<file path="config.mk">
export PLATFORM = ihp-sg13g2
export DESIGN_NAME = agc_param
export DESIGN_NICKNAME = d
export VERILOG_FILES = /design/src/rtl/agc_param.sv
export SDC_FILE = /design/constraint.sdc
export NUM_CORES = 1
export LEC_CHECK = 0
export ABC_AREA = 0
export BUFFER_PORTS_ARGS = -buffer_cell sg13g2_buf_2
export CORE_UTILIZATION = 65
export DETAILED_ROUTE_END_ITERATION = 12
export GPL_TIMING_DRIVEN = 0
export HOLD_SLACK_MARGIN = 0.02
export PLACE_DENSITY = 0.93
export SLEW_MARGIN = 40
export SYNTH_ARGS = -nofsm -noshare
export SYNTH_HDL_FRONTEND = slang
export SYNTH_SLANG_ARGS = --single-unit
</file>
<file path="constraint.sdc">
create_clock -name clk -period 5.2 [get_ports clk]
set_clock_uncertainty 0.2 [all_clocks]
set_input_delay 0.52 -clock clk [delete_from_list [all_inputs] [get_ports clk]]
set_output_delay 0.52 -clock clk [all_outputs]
set_load 0.005 [all_outputs]
</file>
<file path="src/rtl/agc_param.sv">
// Single-channel automatic gain control: scales a signed stream by a registered
// fixed-point gain, saturates, and adapts the gain with attack/hold/decay dynamics.
module agc_param #(
  parameter int DATA_W       = 8,
  parameter int GAIN_W       = 8,
  parameter int GAIN_FRAC    = 4,
  parameter int ATTACK_SHIFT = 3,
  parameter int DECAY_SHIFT  = 6,
  parameter int HOLD_SAMPLES = 4,
  parameter int HYST         = 8,
  parameter int GAIN_MIN     = 1,
  parameter int GAIN_MAX     = 255
) (
  input  logic                     clk,
  input  logic                     reset_x,
  input  logic                     in_valid,
  input  logic signed [DATA_W-1:0] in_data,
  input  logic        [DATA_W-1:0] target,
  input  logic        [1:0]        mode,
  input  logic        [GAIN_W-1:0] manual_gain,
  output logic                     out_valid,
  output logic signed [DATA_W-1:0] out_data,
  output logic                     clip,
  output logic        [GAIN_W-1:0] gain,
  output logic                     hold_active
);

  typedef enum logic [1:0] {
    MODE_AUTO   = 2'b00,
    MODE_FREEZE = 2'b01,
    MODE_MANUAL = 2'b10,
    MODE_BYPASS = 2'b11
  } mode_e;

  typedef enum logic {
    TRACK = 1'b0,
    HOLD  = 1'b1
  } state_e;

  localparam int PW    = DATA_W + GAIN_W + 1;
  localparam int CNT_W = (HOLD_SAMPLES > 0) ? $clog2(HOLD_SAMPLES + 1) : 1;
  localparam logic signed [PW-1:0] Y_MAX     = PW'((1 << (DATA_W - 1)) - 1);
  localparam logic signed [PW-1:0] Y_MIN     = -Y_MAX - PW'(1);
  localparam logic [CNT_W-1:0]     HOLD_LOAD = CNT_W'(HOLD_SAMPLES);
  localparam logic [GAIN_W-1:0]    GAIN_UNITY = GAIN_W'(1 << GAIN_FRAC);

  function automatic logic [GAIN_W-1:0] clamp_gain(input int v);
    if (v < GAIN_MIN)      return GAIN_W'(GAIN_MIN);
    else if (v > GAIN_MAX) return GAIN_W'(GAIN_MAX);
    else                   return GAIN_W'(v);
  endfunction

  mode_e              mode_q;
  state_e             state, state_next;
  logic [CNT_W-1:0]   cnt, cnt_next;
  logic [GAIN_W-1:0]  gain_next;
  logic [GAIN_W-1:0]  atk_step, dcy_step;

  logic signed [PW-1:0]     p, y;
  logic signed [DATA_W-1:0] sat;
  logic                     sat_clip;
  logic signed [DATA_W:0]   ext;
  logic        [DATA_W:0]   mag;
  logic                     over, under;

  assign mode_q = mode_e'(mode);

  // Scale, floor-shift and saturate; magnitude is taken on the saturated value.
  always_comb begin
    p        = $signed(in_data) * $signed({1'b0, gain});
    y        = p >>> GAIN_FRAC;
    sat_clip = 1'b0;
    if (y > Y_MAX) begin
      sat      = Y_MAX[DATA_W-1:0];
      sat_clip = 1'b1;
    end else if (y < Y_MIN) begin
      sat      = Y_MIN[DATA_W-1:0];
      sat_clip = 1'b1;
    end else begin
      sat = y[DATA_W-1:0];
    end
    ext   = {sat[DATA_W-1], sat};
    mag   = ext[DATA_W] ? -ext : ext;
    over  = mag > (DATA_W + 1)'(target);
    under = (32'(mag) + 32'(HYST)) < 32'(target);
  end

  assign atk_step = ((gain >> ATTACK_SHIFT) == '0) ? GAIN_W'(1) : (gain >> ATTACK_SHIFT);
  assign dcy_step = ((gain >> DECAY_SHIFT)  == '0) ? GAIN_W'(1) : (gain >> DECAY_SHIFT);

  // State register: gain and hold counter travel with the FSM state.
  always_ff @(posedge clk) begin
    // NOTE: every clocked assignment is non-blocking so all registers see
    // pre-edge values of each other regardless of statement order.
    if (reset_x) begin
      state <= TRACK;
      cnt   <= '0;
      gain  <= GAIN_UNITY;
    end else begin
      state <= state_next;
      cnt   <= cnt_next;
      gain  <= gain_next;
    end
  end

  // Next-state logic.
  always_comb begin
    // NOTE: defaults first so no path leaves a signal unassigned (no latches).
    state_next = state;
    cnt_next   = cnt;
    gain_next  = gain;
    case (mode_q)
      MODE_AUTO: begin
        if (in_valid) begin
          if (over) begin
            gain_next = clamp_gain(int'(gain) - int'(atk_step));
            if (HOLD_SAMPLES > 0) begin
              state_next = HOLD;
              cnt_next   = HOLD_LOAD;
            end
          end else if (state == HOLD) begin
            // Gain may not rise while holding; only the window runs down.
            if (cnt <= CNT_W'(1)) begin
              cnt_next   = '0;
              state_next = TRACK;
            end else begin
              cnt_next = cnt - CNT_W'(1);
            end
          end else if (under) begin
            gain_next = clamp_gain(int'(gain) + int'(dcy_step));
          end
        end
      end
      MODE_FREEZE: ;
      MODE_MANUAL: begin
        gain_next  = clamp_gain(int'(manual_gain));
        state_next = TRACK;
        cnt_next   = '0;
      end
      MODE_BYPASS: begin
        state_next = TRACK;
        cnt_next   = '0;
      end
      default: ;
    endcase
  end

  // Output logic.
  always_comb begin
    hold_active = (state == HOLD);
  end

  // Output sample register; data and clip hold across idle cycles.
  always_ff @(posedge clk) begin
    if (reset_x) begin
      out_valid <= 1'b0;
      out_data  <= '0;
      clip      <= 1'b0;
    end else begin
      out_valid <= in_valid;
      if (in_valid) begin
        if (mode_q == MODE_BYPASS) begin
          out_data <= in_data;
          clip     <= 1'b0;
        end else begin
          out_data <= sat;
          clip     <= sat_clip;
        end
      end
    end
  end

endmodule

</file>
Yosys cells after proc, flatten, opt, wreduce, memory -nomap -nowiden
Cells that the tools add are included.

storage, ports and cells
  register bits after elaboration = 22
  word-level logic and storage cells = 66
  output and inout bits = 19
  bits of input ports = 29

cells by class
  equality and inequality tests = 6
  reductions and logical operators = 9
  magnitude comparators = 10
  $mul = 1
  add/subtract/negate cells = 5
  mux-type cells = 29

operators by type and width
  operator                                                                number
  8-bit two-way mux                                                       12
  8-bit by 9-bit multiplier with 17-bit output                            1
  8-bit zero test                                                         2
  8-bit one-hot mux with 2 select lines                                   1
  13-bit by 8-bit > comparator with 1-bit output (second input constant)  1
  13-bit by 8-bit < comparator with 1-bit output (second input constant)  1
  3-bit two-way mux                                                       4
  9-bit by 4-bit adder with 10-bit output (second input constant)         1
  10-bit by 8-bit < comparator with 1-bit output                          1
  8-bit by 2-bit adder with 9-bit output                                  1
  9-bit by 8-bit > comparator with 1-bit output                           1
  9-bit by 8-bit > comparator with 1-bit output (second input constant)   1
  9-bit > comparator (second input constant)                              1
  9-bit by 1-bit < comparator with 1-bit output (second input constant)   1
  9-bit by 2-bit < comparator with 1-bit output (second input constant)   1
  9-bit two-way mux                                                       1
  3-bit != test (second input constant)                                   3
  8-bit negation with 9-bit output                                        1
  8-bit by 5-bit subtractor with 9-bit output                             1
  8-bit by 1-bit < comparator with 1-bit output (second input constant)   1
  1-bit two-way mux                                                       7
  3-bit one-hot mux with 2 select lines                                   1
  5-bit two-way mux                                                       1
  2-bit == test (second input constant)                                   2
  11 further kinds                                                        12

Longest topological paths before layout
Gate-level depths: netlist of the first run.

  word-level depth = 13
  depth in mapped cells = 33
  depth with buffers taken out = 26

Least setup slack after synthesis of the first run
OpenSTA, ideal clock, no wires.

  path kind = input port to flip-flop
  start = input port in_data[1]
  end = register gain[2]
  slack = 0.438 ns
  cell stages on the path = 30
  path buffers = 5
  data arrival time = 4.424 ns
  cell sequence = buf_4 and2_1 buf_4 mux2_1 a22oi_1 xnor2_1 nand2_1 a221oi_1 xnor2_1 a221oi_1 o21ai_1 a221oi_1 buf_2 a22oi_1 or3_1 a221oi_1 buf_4 a21oi_2 or3_1 a221oi_1 a21oi_2 or4_1 a22oi_1 o21ai_1 a221oi_1 o21ai_1 nand2_2 nor2_2 buf_8 a221oi_1

on the way
  longest elaborated chain between the ends = 10
  elaborated cells between the ends (all ways) = 16
  those cells by class = add/sub: 2; mul: 1; order compare: 4; eq/ne: 2; mux: 6; reduce/logical: 1

RTL lines
  element                                                                                                   line     RTL
  start: declaration                                                                                        17       input logic signed [DATA_W-1:0] in_data,
  8-bit by 9-bit multiplier with 17-bit output *                                                            70       p = $signed(in_data) * $signed({1'b0, gain});
  13-bit by 8-bit < comparator with 1-bit output                                                            76       end else if (y < Y_MIN) begin
  8-bit two-way mux                                                                                         76
  8-bit two-way mux *                                                                                       73       if (y > Y_MAX) begin
  8-bit negation with 9-bit output                                                                          83       mag = ext[DATA_W] ? -ext : ext;
  9-bit two-way mux *                                                                                       83
  9-bit by 4-bit adder with 10-bit output or 9-bit by 8-bit > comparator with 1-bit output (tied branches)  85, 84
  10-bit by 8-bit < comparator with 1-bit output or 8-bit two-way mux (tied branches)                       85, 115
  3-bit != test (no line) or 8-bit two-way mux (tied branches)                                              n/a
  4-bit AND reduction (no line) or 8-bit one-hot mux with 2 select lines (tied branches)                    n/a
  end signal: assignment                                                                                    102      gain <= gain_next;
  end: declaration                                                                                          24       output logic [GAIN_W-1:0] gain,

Mark *: on every way between the ends. The rest lies on a longest branch, timed or not. The select of a mux whose other input is x is not followed.
A chain may end at the register's enable or synchronous reset.

Worst setup path in the final report of the first run
  start = input port in_data[2]
  end = register gain[3]

The elaborated chain is that of the path after synthesis.

==> results of run 1 <==
## stage by stage
step	worst slack, ns	hold slack, ns
after CTS	0.000659	0.114
after global placement	-0.243	0.0784
after detailed placement	-1.10	0.100
after global routing	-0.428	0.132
after floorplan	0.438	0.0624
final	-0.240	0.112
## flip-flops by register name, summed over array words and instances, names as in the netlist
name and count:
hold_active 1, gain 8, out_data 8, cnt 3, clip 1, out_valid 1
## logic make-up (layout without fill, tap and decap cells)
kind of cell | Yosys count | after routing | synth area share [%]
XOR/XNOR | 102 | 102 | 14.9
AO/OA/AOI/OAI | 257 | 257 | 26.5
multiplexers | 22 | 22 | 4.02
other | 1 | 22 | 0.0731
buffers and inverters | 108 | 329 | 10.7
AND/OR/NAND/NOR | 382 | 382 | 32.9
flip-flops | 22 | 22 | 10.9
## cells in the final DEF (no fill, tap or decap), drive strengths merged
| cell | instances |
|---|---|
| a221oi | 29 |
| dfrbpq | 22 |
| nor4 | 8 |
| or2 | 17 |
| or3 | 9 |
| mux2 | 22 |
| inv | 29 |
| tiehi | 22 |
| and2 | 28 |
| a21oi | 68 |
| nor2b | 20 |
| or4 | 3 |
| xnor2 | 72 |
| nand3b | 3 |
| a22oi | 30 |
| nor3 | 23 |
| and4 | 2 |
| nand4 | 15 |
| nand2b | 35 |
| buf | 300 |
| xor2 | 30 |
| nor2 | 76 |
| and3 | 5 |
| o21ai | 116 |
| nand2 | 115 |
| a21o | 14 |
| nand3 | 23 |
## where the power goes
group | internal (mW) | switching [mW] | total [mW]
registers | 0.283 | 0.0222 | 0.305
logic | 1.38 | 1.92 | 3.31
clock network | 0.0368 | 0.0441 | 0.0810
total | 1.70 | 1.99 | 3.69
## synthesized netlist by cell type, drive strengths merged
cell	number
a21o	14
a22oi	30
nand4	15
mux2	22
or3	9
inv	27
tiehi	1
a21oi	68
and3	5
nor2b	20
nor2	76
or4	3
o21ai	116
nand2b	35
nand3	23
buf	81
nor3	23
or2	17
nor4	8
xnor2	72
nand3b	3
and4	2
a221oi	29
and2	28
nand2	115
xor2	30
dfrbpq	22
## worst max path at each step
stage / startpoint / endpoint / cells after the start
floorplan: in_data[1] / gain[2] / 30
global placement: in_data[3] / gain[1] / 30
detailed placement: in_data[2] / gain[0] / 36
CTS: in_data[4] / gain[1] / 34
global route: in_data[2] / gain[1] / 39
finish: in_data[2] / gain[3] / 36
## per-layer routing
| layer | track usage, % | up-vias |
|---|---|---|
| Metal1 | - | 3562 |
| Metal5 | 0 | - |
| Metal4 | 1.68 | 78 |
| Metal3 | 18.2 | 1200 |
| Metal2 | 35.1 | 3817 |
## layout make-up
class	instances	area (um2)
buffer	75	991
clock inverter	2	10.9
timing repair buffer	220	2160
multi-input combinational	763	7880
inverter	27	158
fill	490	2350
sequential	22	1090
clock buffer	5	72.6
tie	22	160
## what timing repair did
item                                    CTS  global route
endpoints found under the setup margin   12            12
pin swaps                                23            77
setup buffers                            49            90
gates resized for setup                  27           107
## worst register-to-register path: cells and delay by family, from the launching register on
kind,cells,stage delay [ns]
compound gates,16,1.97
buf+inv,13,1.41
xor+xnor,3,0.69
simple gates,3,0.56
flops,1,0.23
mux,1,0.17
==> results.md, run 1 <==
* Area Growth Syn to Fin at 26.1%
* Crit-path max FO at 8
* Worst Path Buf+Inv at 13
* Crit path max-delay family: compound AO/OA/AOI/OAI gates
* Routed WL per cell at 30.9 um
* Final setup TNS at -1.92 ns
* First-pass GRT wire length at 40,600 um
* Fin crit period at 5.44 ns
* Max-fanout violation count at 0
* Root Buffer: buf_4
* Post-DRT Antenna Nets at 0
* Initial antenna violation count at 0
* Largest net degree at the start of global routing at 9
* Tap cells at 0
* Max Slew Vio Count at 0
* Drt first pass iters at 7
* Power after layout at 3.69 mW
* Slew @ Worst Pin at 0.474 ns
* Final HPWL DP at 19,400 um
* Final Setup Violations at 11
* Placed Cells incl. Taps at 999
* Arrival @ worst endpoint at 5.30 ns
* Maximum clock insertion buffer count at 2
* Clock-pin slew on the worst setup and hold paths at 0.05 ns
* Design area at 12,500 um2
* Worst skew pair latency at 0.20 ns
* Buffers on Ports at 36
* Hold EP: cnt[0]
* Sink Count at 22
* Yosys top cell area share at 10.9%
* Worst Min Path Start: cnt[0]
* Biggest area consumer among synthesized cells: dfrbpq_1
* Cell mode on critical path: o21ai_1
* Die height at 159 um
* Mean Syn Cell Area at 11.1 um2
* R2r setup slk at -0.15 ns
* Power Density at 295 nW/um2
* Layout cell share with drive strength beyond 1 at 14.7%
* Via count of the first global-routing pass at 6,657
* 1st-iter DRT viols at 1,520
* Peak VDD IR at 0.00584 V
* Normalized max-slew margin at 81.1%
* Hold WC Path Type: reg2reg
* Layout Cells excl Fill at 1,136
* CP Launch Type: input port
* Metal4 wire length at 8550 um
* Max-cap violations at 0
* CP endpoint kind: flop
* Leak at 269 nW
* Max layer used: Metal5
* Max Fclk at 184 MHz
* Final setup margin at -0.240 ns
* GP Congestion at 0.523
* Status: finished with violations
* TritonCTS clock tree: built
* Total number of vias at 8,657
* Core Util, Final at 84.2%
* Grt ovf at 0
* RSZ-0062 raised after global routing: true
* Area contributors post-synth: dfrbpq_1, o21ai_1, xnor2_1
* Hold Crit Depth at 2
* H-tree levels at 2
* Routed WL at 35,100 um
* Number of synthesized register bits at 22
* Failing checks: negative setup slack
* Ys Warns at 1
* Fin crit share at 105%
* GRT Resource Usage Total at 13.2%
* Final hold vios at 0
* N_diodes at 0
* Total core area at 14,900 um2
* Critical path type: in2reg
* Worst path required time at 5.06 ns
* DR WL Metal3 at 12,600 um
* # hold bufs at CTS at 0
* Worst R2R Path Depth at 36
* R2R Path Start: gain[3]
* Metal2 Wirelength at 13,600 um
* Num CTS Buffers at 5
* # IOs at 48
* Register area share after synthesis at 10.9%
* Die Wd at 159 um
* Number of remaining DRC errors at 0
* Mapped Area at 9920 um2
* Nets at 1,165
* CP max stage cell: xor2_1
* Netlist cell types at 35
* Mapped Cells at 894
* Die area at 25,100 um2
* Vias per cell at 7.62
* Placement Cell Area at 10,800 um2
* FP Rows at 32
* Max incr delay on CP at 0.28 ns
* Starting Density at 66.8%
* FF-to-FF End: gain[3]
No activity file was read; power rests on OpenSTA's default activity.
==> inputs of run 2 (changes only) <==
--- a/config.mk
+++ b/config.mk
@@ -7,7 +7,9 @@
 export LEC_CHECK = 0
 export ABC_AREA = 0
 export BUFFER_PORTS_ARGS = -buffer_cell sg13g2_buf_2
+export CORE_MARGIN = 24
 export CORE_UTILIZATION = 65
+export CTS_CLUSTER_SIZE = 5
 export DETAILED_ROUTE_END_ITERATION = 12
 export GPL_TIMING_DRIVEN = 0
 export HOLD_SLACK_MARGIN = 0.02
==> run 2 against run 1 <==
Against the previous run: non-clock buffer count decreased by 41; wire length decreased by 20%; sequential share of layout area grew 0.32 points; largest power group unchanged; global-route usage down 2.4 points; largest cell class unchanged; the run still ends with negative setup slack unresolved; critical path type is now reg2reg; power is 13% lower; sequential cell count is the same; final area fell by 4.0%; die area rose by 17%; core utilization shrank 3.7 points; worst hold slack worse by 0.0014 ns; sequential power decreased by 2%.
==> results.md, run 2 (synthesis gave the netlist of run 1 again) <==
* Max-cap violations at 0 (unchanged)
* Largest net degree at the start of global routing at 9 (unchanged)
* Fin crit share at 101% (-3.3 points)
* Commonest non-fill, non-tap cells in the layout: buf_1, o21ai_1, nand2_1
* Crit path max-delay family: compound AO/OA/AOI/OAI gates
* Maximum clock insertion buffer count at 2 (unchanged)
* FF-to-FF End: gain[0]
* Critical path type: reg2reg
* Failing checks: negative setup slack
* Root Buffer: buf_4
* Peak VDD IR at 0.00845 V (+45%)
* Top flop regs: gain (8), out_data (8), cnt (3)
* Routed WL per cell at 25.5 um (-17%)
* Final hold slack at 0.111 ns (-0.00137 ns)
* Final setup margin at -0.0671 ns (+0.172 ns)
* FP Rows at 32 (unchanged)
* Layout cell share with drive strength beyond 1 at 14.7% (about the same)
* Worst skew pair latency at 0.20 ns (about the same)
* Die Wd at 172 um (+8.2%)
* Max Fclk at 190 MHz (+3.3%)
* Worst R2R Path Depth at 36 (unchanged)
* Die height at 172 um (+8.2%)
* Nets at 1,124 (-3.5%)
* Crit-path max FO at 8 (unchanged)
* Sink Count at 22 (unchanged)
* Starting Density at 66.5% (-0.26 points)
* Drt first pass iters at 5 (-2)
* N_diodes at 0 (unchanged)
* CP endpoint kind: flop
* Max-fanout violation count at 0 (unchanged)
* Number of remaining DRC errors at 0 (unchanged)
* Worst path required time at 5.04 ns (-0.02 ns)
* Max Slew Vio Count at 0 (unchanged)
* Most common cell after layout, fill and taps aside: buf_1
* R2r setup slk at -0.07 ns (+0.08 ns)
* Total number of vias at 7,626 (-12%)
* Hold WC Path Type: reg2reg
* Placement Cell Area at 10,800 um2 (unchanged)
* CP max stage cell: nand3_1
* TritonCTS clock tree: built
* Slew @ Worst Pin at 0.413 ns (-0.0608 ns)
* Routed WL at 27,900 um (-20%)
* Hold Crit Depth at 2 (unchanged)
* Buffers on Ports at 36 (unchanged)
* GP Congestion at 0.505 (-3.4%)
* Design area at 12,000 um2 (-4.0%)
* Cell mode on critical path: buf_2
* R2R Path Start: gain[2]
* RSZ-0062 raised after global routing: true
* Initial antenna violation count at 0 (unchanged)
* Clock-pin slew on the worst setup and hold paths at 0.05 ns (about the same)
* CP Launch Type: flop
* Area Growth Syn to Fin at 21.0%
* Worst Min Path Start: cnt[0]
* Vias per cell at 6.96 (-8.6%)
* Final hold vios at 0 (unchanged)
* First-pass GRT wire length at 38,400 um (-5.6%)
* Normalized max-slew margin at 83.5% (+2.4 points)
* Placement Setup Slack at -0.987 ns (+0.113 ns)
* Tap cells at 0 (unchanged)
* 1st-iter DRT viols at 878 (-42%)
* GRT Resource Usage Total at 10.8% (-2.4 points)
* Grt ovf at 0 (unchanged)
* Leak at 279 nW (+3.7%)
* Hold EP: cnt[0]
* # IOs at 48 (unchanged)
* Fillers at 608 (+24%)
* H-tree levels at 2 (unchanged)
* Final Setup Violations at 5 (-6)
* Max incr delay on CP at 0.27 ns (about the same)
* Fin crit period at 5.27 ns (-0.172 ns)
* Post-DRT Antenna Nets at 0 (unchanged)
* Num CTS Buffers at 5 (unchanged)
* Total core area at 14,900 um2 (+0.39%)
* Via count of the first global-routing pass at 6,289 (-5.5%)
* Die area at 29,400 um2 (+17%)
* Worst Path Buf+Inv at 13 (unchanged)
* Power Density at 268 nW/um2 (-9.1%)
* Arrival @ worst endpoint at 5.11 ns (-0.19 ns)
* Status: finished with violations
* Final HPWL DP at 18,900 um (-2.7%)
==> run 2: changes by cell type in the layout (fill, tap and decap cells not counted), moves of 2 or more <==
| cell | change |
|---|---|
| and2_2 | -3 |
| buf_2 | +12 |
| nand2_1 | -2 |
| buf_8 | -8 |
| and2_1 | +3 |
| nand2_2 | +2 |
| dfrbpq_2 | -3 |
| buf_16 | -2 |
| buf_1 | -42 |
| dfrbpq_1 | +3 |
==> run 2: metrics by stage <==
step | TNS (ns) | power (mW) | cells | util, %
CTS | -0.0389 | 2.89 | 1042 | 74.8
global placement | -1.22 | 2.59 | 951 | 69.7
detailed placement | -8.46 | 2.69 | 999 | 72.1
floorplan | 0 | 2.19 | 915 | -
finish | -0.181 | 3.22 | 1095 | 80.5
global route | -3.26 | 3.46 | 1095 | 80.5
==> run 2: cell type report <==
cell class | count | area (um2) | area share [%]
inverters | 27 | 154 | 1.28
multi-input cells | 763 | 7870 | 65.5
plain buffers | 79 | 980 | 8.16
flip-flops and latches | 22 | 1080 | 8.99
repair buffers | 175 | 1680 | 14.0
clock inverters | 2 | 10.9 | 0.0906
tie cells | 22 | 160 | 1.33
clock buffers | 5 | 72.6 | 0.604
==> run 2: tightest hold or removal path: stages, from the launching register on <==
cell and delay (ns):
dfrbpq_1 0.19, nand2_1 0.04, o21ai_1 0.05
==> run 2: metal layers <==
layer	GRT usage [%]	wire length, um
Metal2	28.8	12600
Metal3	15.3	10700
Metal4	0.617	4600
Metal5	0	66
==> run 2: report_power, final <==
group	total [mW]	switching, mW	internal [mW]
Combinational	2.84	1.62	1.22
Sequential	0.300	0.0189	0.281
Clock	0.0781	0.0413	0.0367
Total	3.22	1.68	1.54
==> run 2: worst max path at each step <==
stage               start      end  cells past startpoint
2_1_floorplan  in_data[1]  gain[2]                     30
3_3_place_gp   in_data[1]  gain[1]                     30
3_5_place_dp   in_data[2]  gain[0]                     36
4_1_cts        in_data[5]  gain[0]                     38
5_1_grt           gain[2]  gain[0]                     37
6_report          gain[2]  gain[0]                     36
==> run 2: repair_timing <==
item | in CTS | in global routing
pin swaps | 27 | 71
setup endpoints to repair | 12 | 12
hold buffers | 0 | 0
gates resized for setup | 20 | 68
setup buffers | 36 | 60
==> inputs of run 3 (changes only) <==
--- a/config.mk
+++ b/config.mk
@@ -13,7 +13,7 @@
 export DETAILED_ROUTE_END_ITERATION = 12
 export GPL_TIMING_DRIVEN = 0
 export HOLD_SLACK_MARGIN = 0.02
-export PLACE_DENSITY = 0.93
+export PLACE_DENSITY_LB_ADDON = 0.1
 export SLEW_MARGIN = 40
 export SYNTH_ARGS = -nofsm -noshare
 export SYNTH_HDL_FRONTEND = slang
==> run 3 against run 2 <==
Against the previous run: the flow still finishes with violations (negative setup slack); critical path depth is 8 higher; sequential cell count did not move; largest power group unchanged; non-clock buffer count rose by 49; register-to-register slack is essentially flat; first-iteration DRC count grew 23%; worst hold slack worse by 0.0012 ns; largest cell class unchanged; core utilization grew 3.8 points; combinational power rose by 16%; maximum frequency down 0.38%; global-route usage up 1.2 points.
==> results.md, run 3 (synthesis gave the netlist of run 1 again) <==
* Status: finished with violations
* Failing checks: negative setup slack
* Hold Crit Depth at 2 (unchanged)
* Fin crit share at 102% (+0.38 points)
* Area Growth Syn to Fin at 26.7%
* R2R Path Start: gain[3]
* Worst Min Path Start: out_data[7]
* Buffers on Ports at 36 (unchanged)
* Sink Count at 22 (unchanged)
* Metal4 wire length at 5530 um (+20%)
* Cell mode on critical path: buf_1
* Max incr delay on CP at 0.23 ns (-0.04 ns)
* Most common cell after layout, fill and taps aside: buf_1
* Peak VDD IR at 0.0102 V (+20%)
* Max Fclk at 189 MHz (-0.38%)
* Routed WL per cell at 27.5 um (+7.8%)
* Initial antenna violation count at 0 (unchanged)
* Die Wd at 172 um (unchanged)
* 1st-iter DRT viols at 1,077 (+23%)
* Die height at 172 um (unchanged)
* Final HPWL DP at 19,800 um (+5.1%)
* Normalized max-slew margin at 78.0% (-5.5 points)
* Final hold vios at 0 (unchanged)
* Number of remaining DRC errors at 0 (unchanged)
* Final Setup Violations at 6 (+1)
* Routed WL at 31,500 um (+13%)
* FF-to-FF End: gain[1]
* Total number of vias at 8,174 (+7.2%)
* Metal2 Wirelength at 13,900 um (+11%)
* Critical path depth in cells at 44 (+22%)
* RSZ-0062 raised after global routing: true
* Worst R2R Path Depth at 46 (+28%)
* H-tree levels at 2 (unchanged)
* Worst path required time at 5.02 ns (-0.02 ns)
* CP endpoint kind: flop
* Vias per cell at 7.15 (+2.6%)
* GRT Resource Usage Total at 12.0% (+1.2 points)
* Max-cap violations at 0 (unchanged)
* Worst skew pair latency at 0.20 ns (about the same)
* DR WL Metal3 at 11,600 um (+7.9%)
* Total core area at 14,900 um2 (unchanged)
* Maximum clock insertion buffer count at 2 (unchanged)
* Commonest non-fill, non-tap cells in the layout: buf_1, o21ai_1, nand2_1
* Critical path type: in2reg
* Num CTS Buffers at 5 (unchanged)
* Top flop regs: gain (8), out_data (8), cnt (3)
* Final setup margin at -0.0870 ns (-0.0200 ns)
* Placement Setup Slack at -1.16 ns (-0.177 ns)
* Via count of the first global-routing pass at 6,712 (+6.7%)
* Arrival @ worst endpoint at 5.11 ns (about the same)
* Max-fanout violation count at 0 (unchanged)
* Crit-path max FO at 8 (unchanged)
* Leak at 256 nW (-8.2%)
* FP Rows at 32 (unchanged)
* Root Buffer: buf_4
* Hold WC Path Type: reg2reg
* Nets at 1,173 (+4.4%)
* GP Congestion at 0.494 (-2.2%)
* N_diodes at 0 (unchanged)
* Max Slew Vio Count at 0 (unchanged)
* Grt ovf at 0 (unchanged)
* Tap cells at 0 (unchanged)
* Post-DRT Antenna Nets at 0 (unchanged)
* First-pass GRT wire length at 42,000 um (+9.5%)
* R2r setup slk at -0.07 ns (about the same)
* Clock-pin slew on the worst setup and hold paths at 0.05 ns (about the same)
* Starting Density at 66.5% (unchanged)
* Drt first pass iters at 6 (+1)
* Die area at 29,400 um2 (unchanged)
* # IOs at 48 (unchanged)
* Worst Path Buf+Inv at 24 (+11)
* Hold EP: out_data[7]
* TritonCTS clock tree: built
* # hold bufs at CTS at 0 (unchanged)
* CP Launch Type: input port
* Layout cell share with drive strength beyond 1 at 15.6% (+0.86 points)
* Largest net degree at the start of global routing at 9 (unchanged)
* Fin crit period at 5.29 ns (+0.0200 ns)
* CP max stage cell: a221oi_1
* Power after layout at 3.68 mW (+14%)
* Slew @ Worst Pin at 0.551 ns (+0.138 ns)
* Power Density at 292 nW/um2 (+9.1%)
* Crit path max-delay family: buffers and inverters
==> run 3: cell types whose count changed in the layout (fill, tap and decap cells not counted), moves of 2 or more <==
cell      before  now
buf_1        131  174
a21oi_2        9   11
nor3_1        20   18
nor3_2         3    5
and2_2         0    3
and2_1        28   25
a21oi_1       59   57
dfrbpq_1      21   19
buf_2         87   81
buf_8         17   30
dfrbpq_2       1    3
==> run 3: metrics by stage <==
step                hold WS [ns]  cells  cell area, um2  util [%]  TNS (ns)
floorplan                 0.0624    915           10100         -         0
global placement          0.0737    951           10400      69.7     -1.67
detailed placement        0.0930    999           10800      72.1    -10.76
CTS                        0.106   1081           11500      77.2         0
global route               0.134   1144           12600      84.3     -2.88
finish                     0.110   1144           12600      84.3    -0.162
==> run 3: cell type report <==
cell class / count / area [um2]
Tie cell: 22 / 160
Clock buffer: 5 / 72.6
Buffer: 74 / 900
Inverter: 27 / 154
Clock inverter: 2 / 10.9
Timing Repair Buffer: 229 / 2280
Fill cell: 555 / 2350
Sequential cell: 22 / 1080
Multi-Input combinational cell: 763 / 7910
==> run 3: power by group <==
group          internal [mW]  switching (mW)  total [mW]
sequential             0.282          0.0171       0.299
clock                 0.0367          0.0436      0.0804
combinational           1.50            1.80        3.30
==> run 3: tightest hold or removal path, delay by kind of cell (launching register included) <==
kind             cells  cell delay, ns
AND/OR/NAND/NOR      1            0.04
AO/OA/AOI/OAI        1            0.05
flip-flops           1            0.18
==> run 3: worst max-delay path by stage <==
stage,endpoint,slack [ns],startpoint
2_1_floorplan,gain[2],0.44,in_data[1]
3_3_place_gp,gain[1],-0.25,in_data[1]
3_5_place_dp,gain[0],-1.16,in_data[2]
4_1_cts,gain[0],0.0008,in_data[4]
5_1_grt,gain[1],-0.37,gain[3]
6_report,gain[1],-0.09,in_data[0]
==> run 3: per-layer routing <==
layer | GRT usage (%) | share of wire, % | up-vias
Metal5 | 0.0485 | 1.5 | -
Metal4 | 2.55 | 18 | 94
Metal3 | 16.5 | 37 | 879
Metal2 | 31.0 | 44 | 3617
Metal1 | - | - | 3584
==> run 3: repair_timing <==
| item | CTS | global route |
|---|---|---|
| pin swaps | 32 | 84 |
| endpoints found under the setup margin | 12 | 12 |
| setup buffers | 75 | 77 |
| gates resized for setup | 31 | 99 |
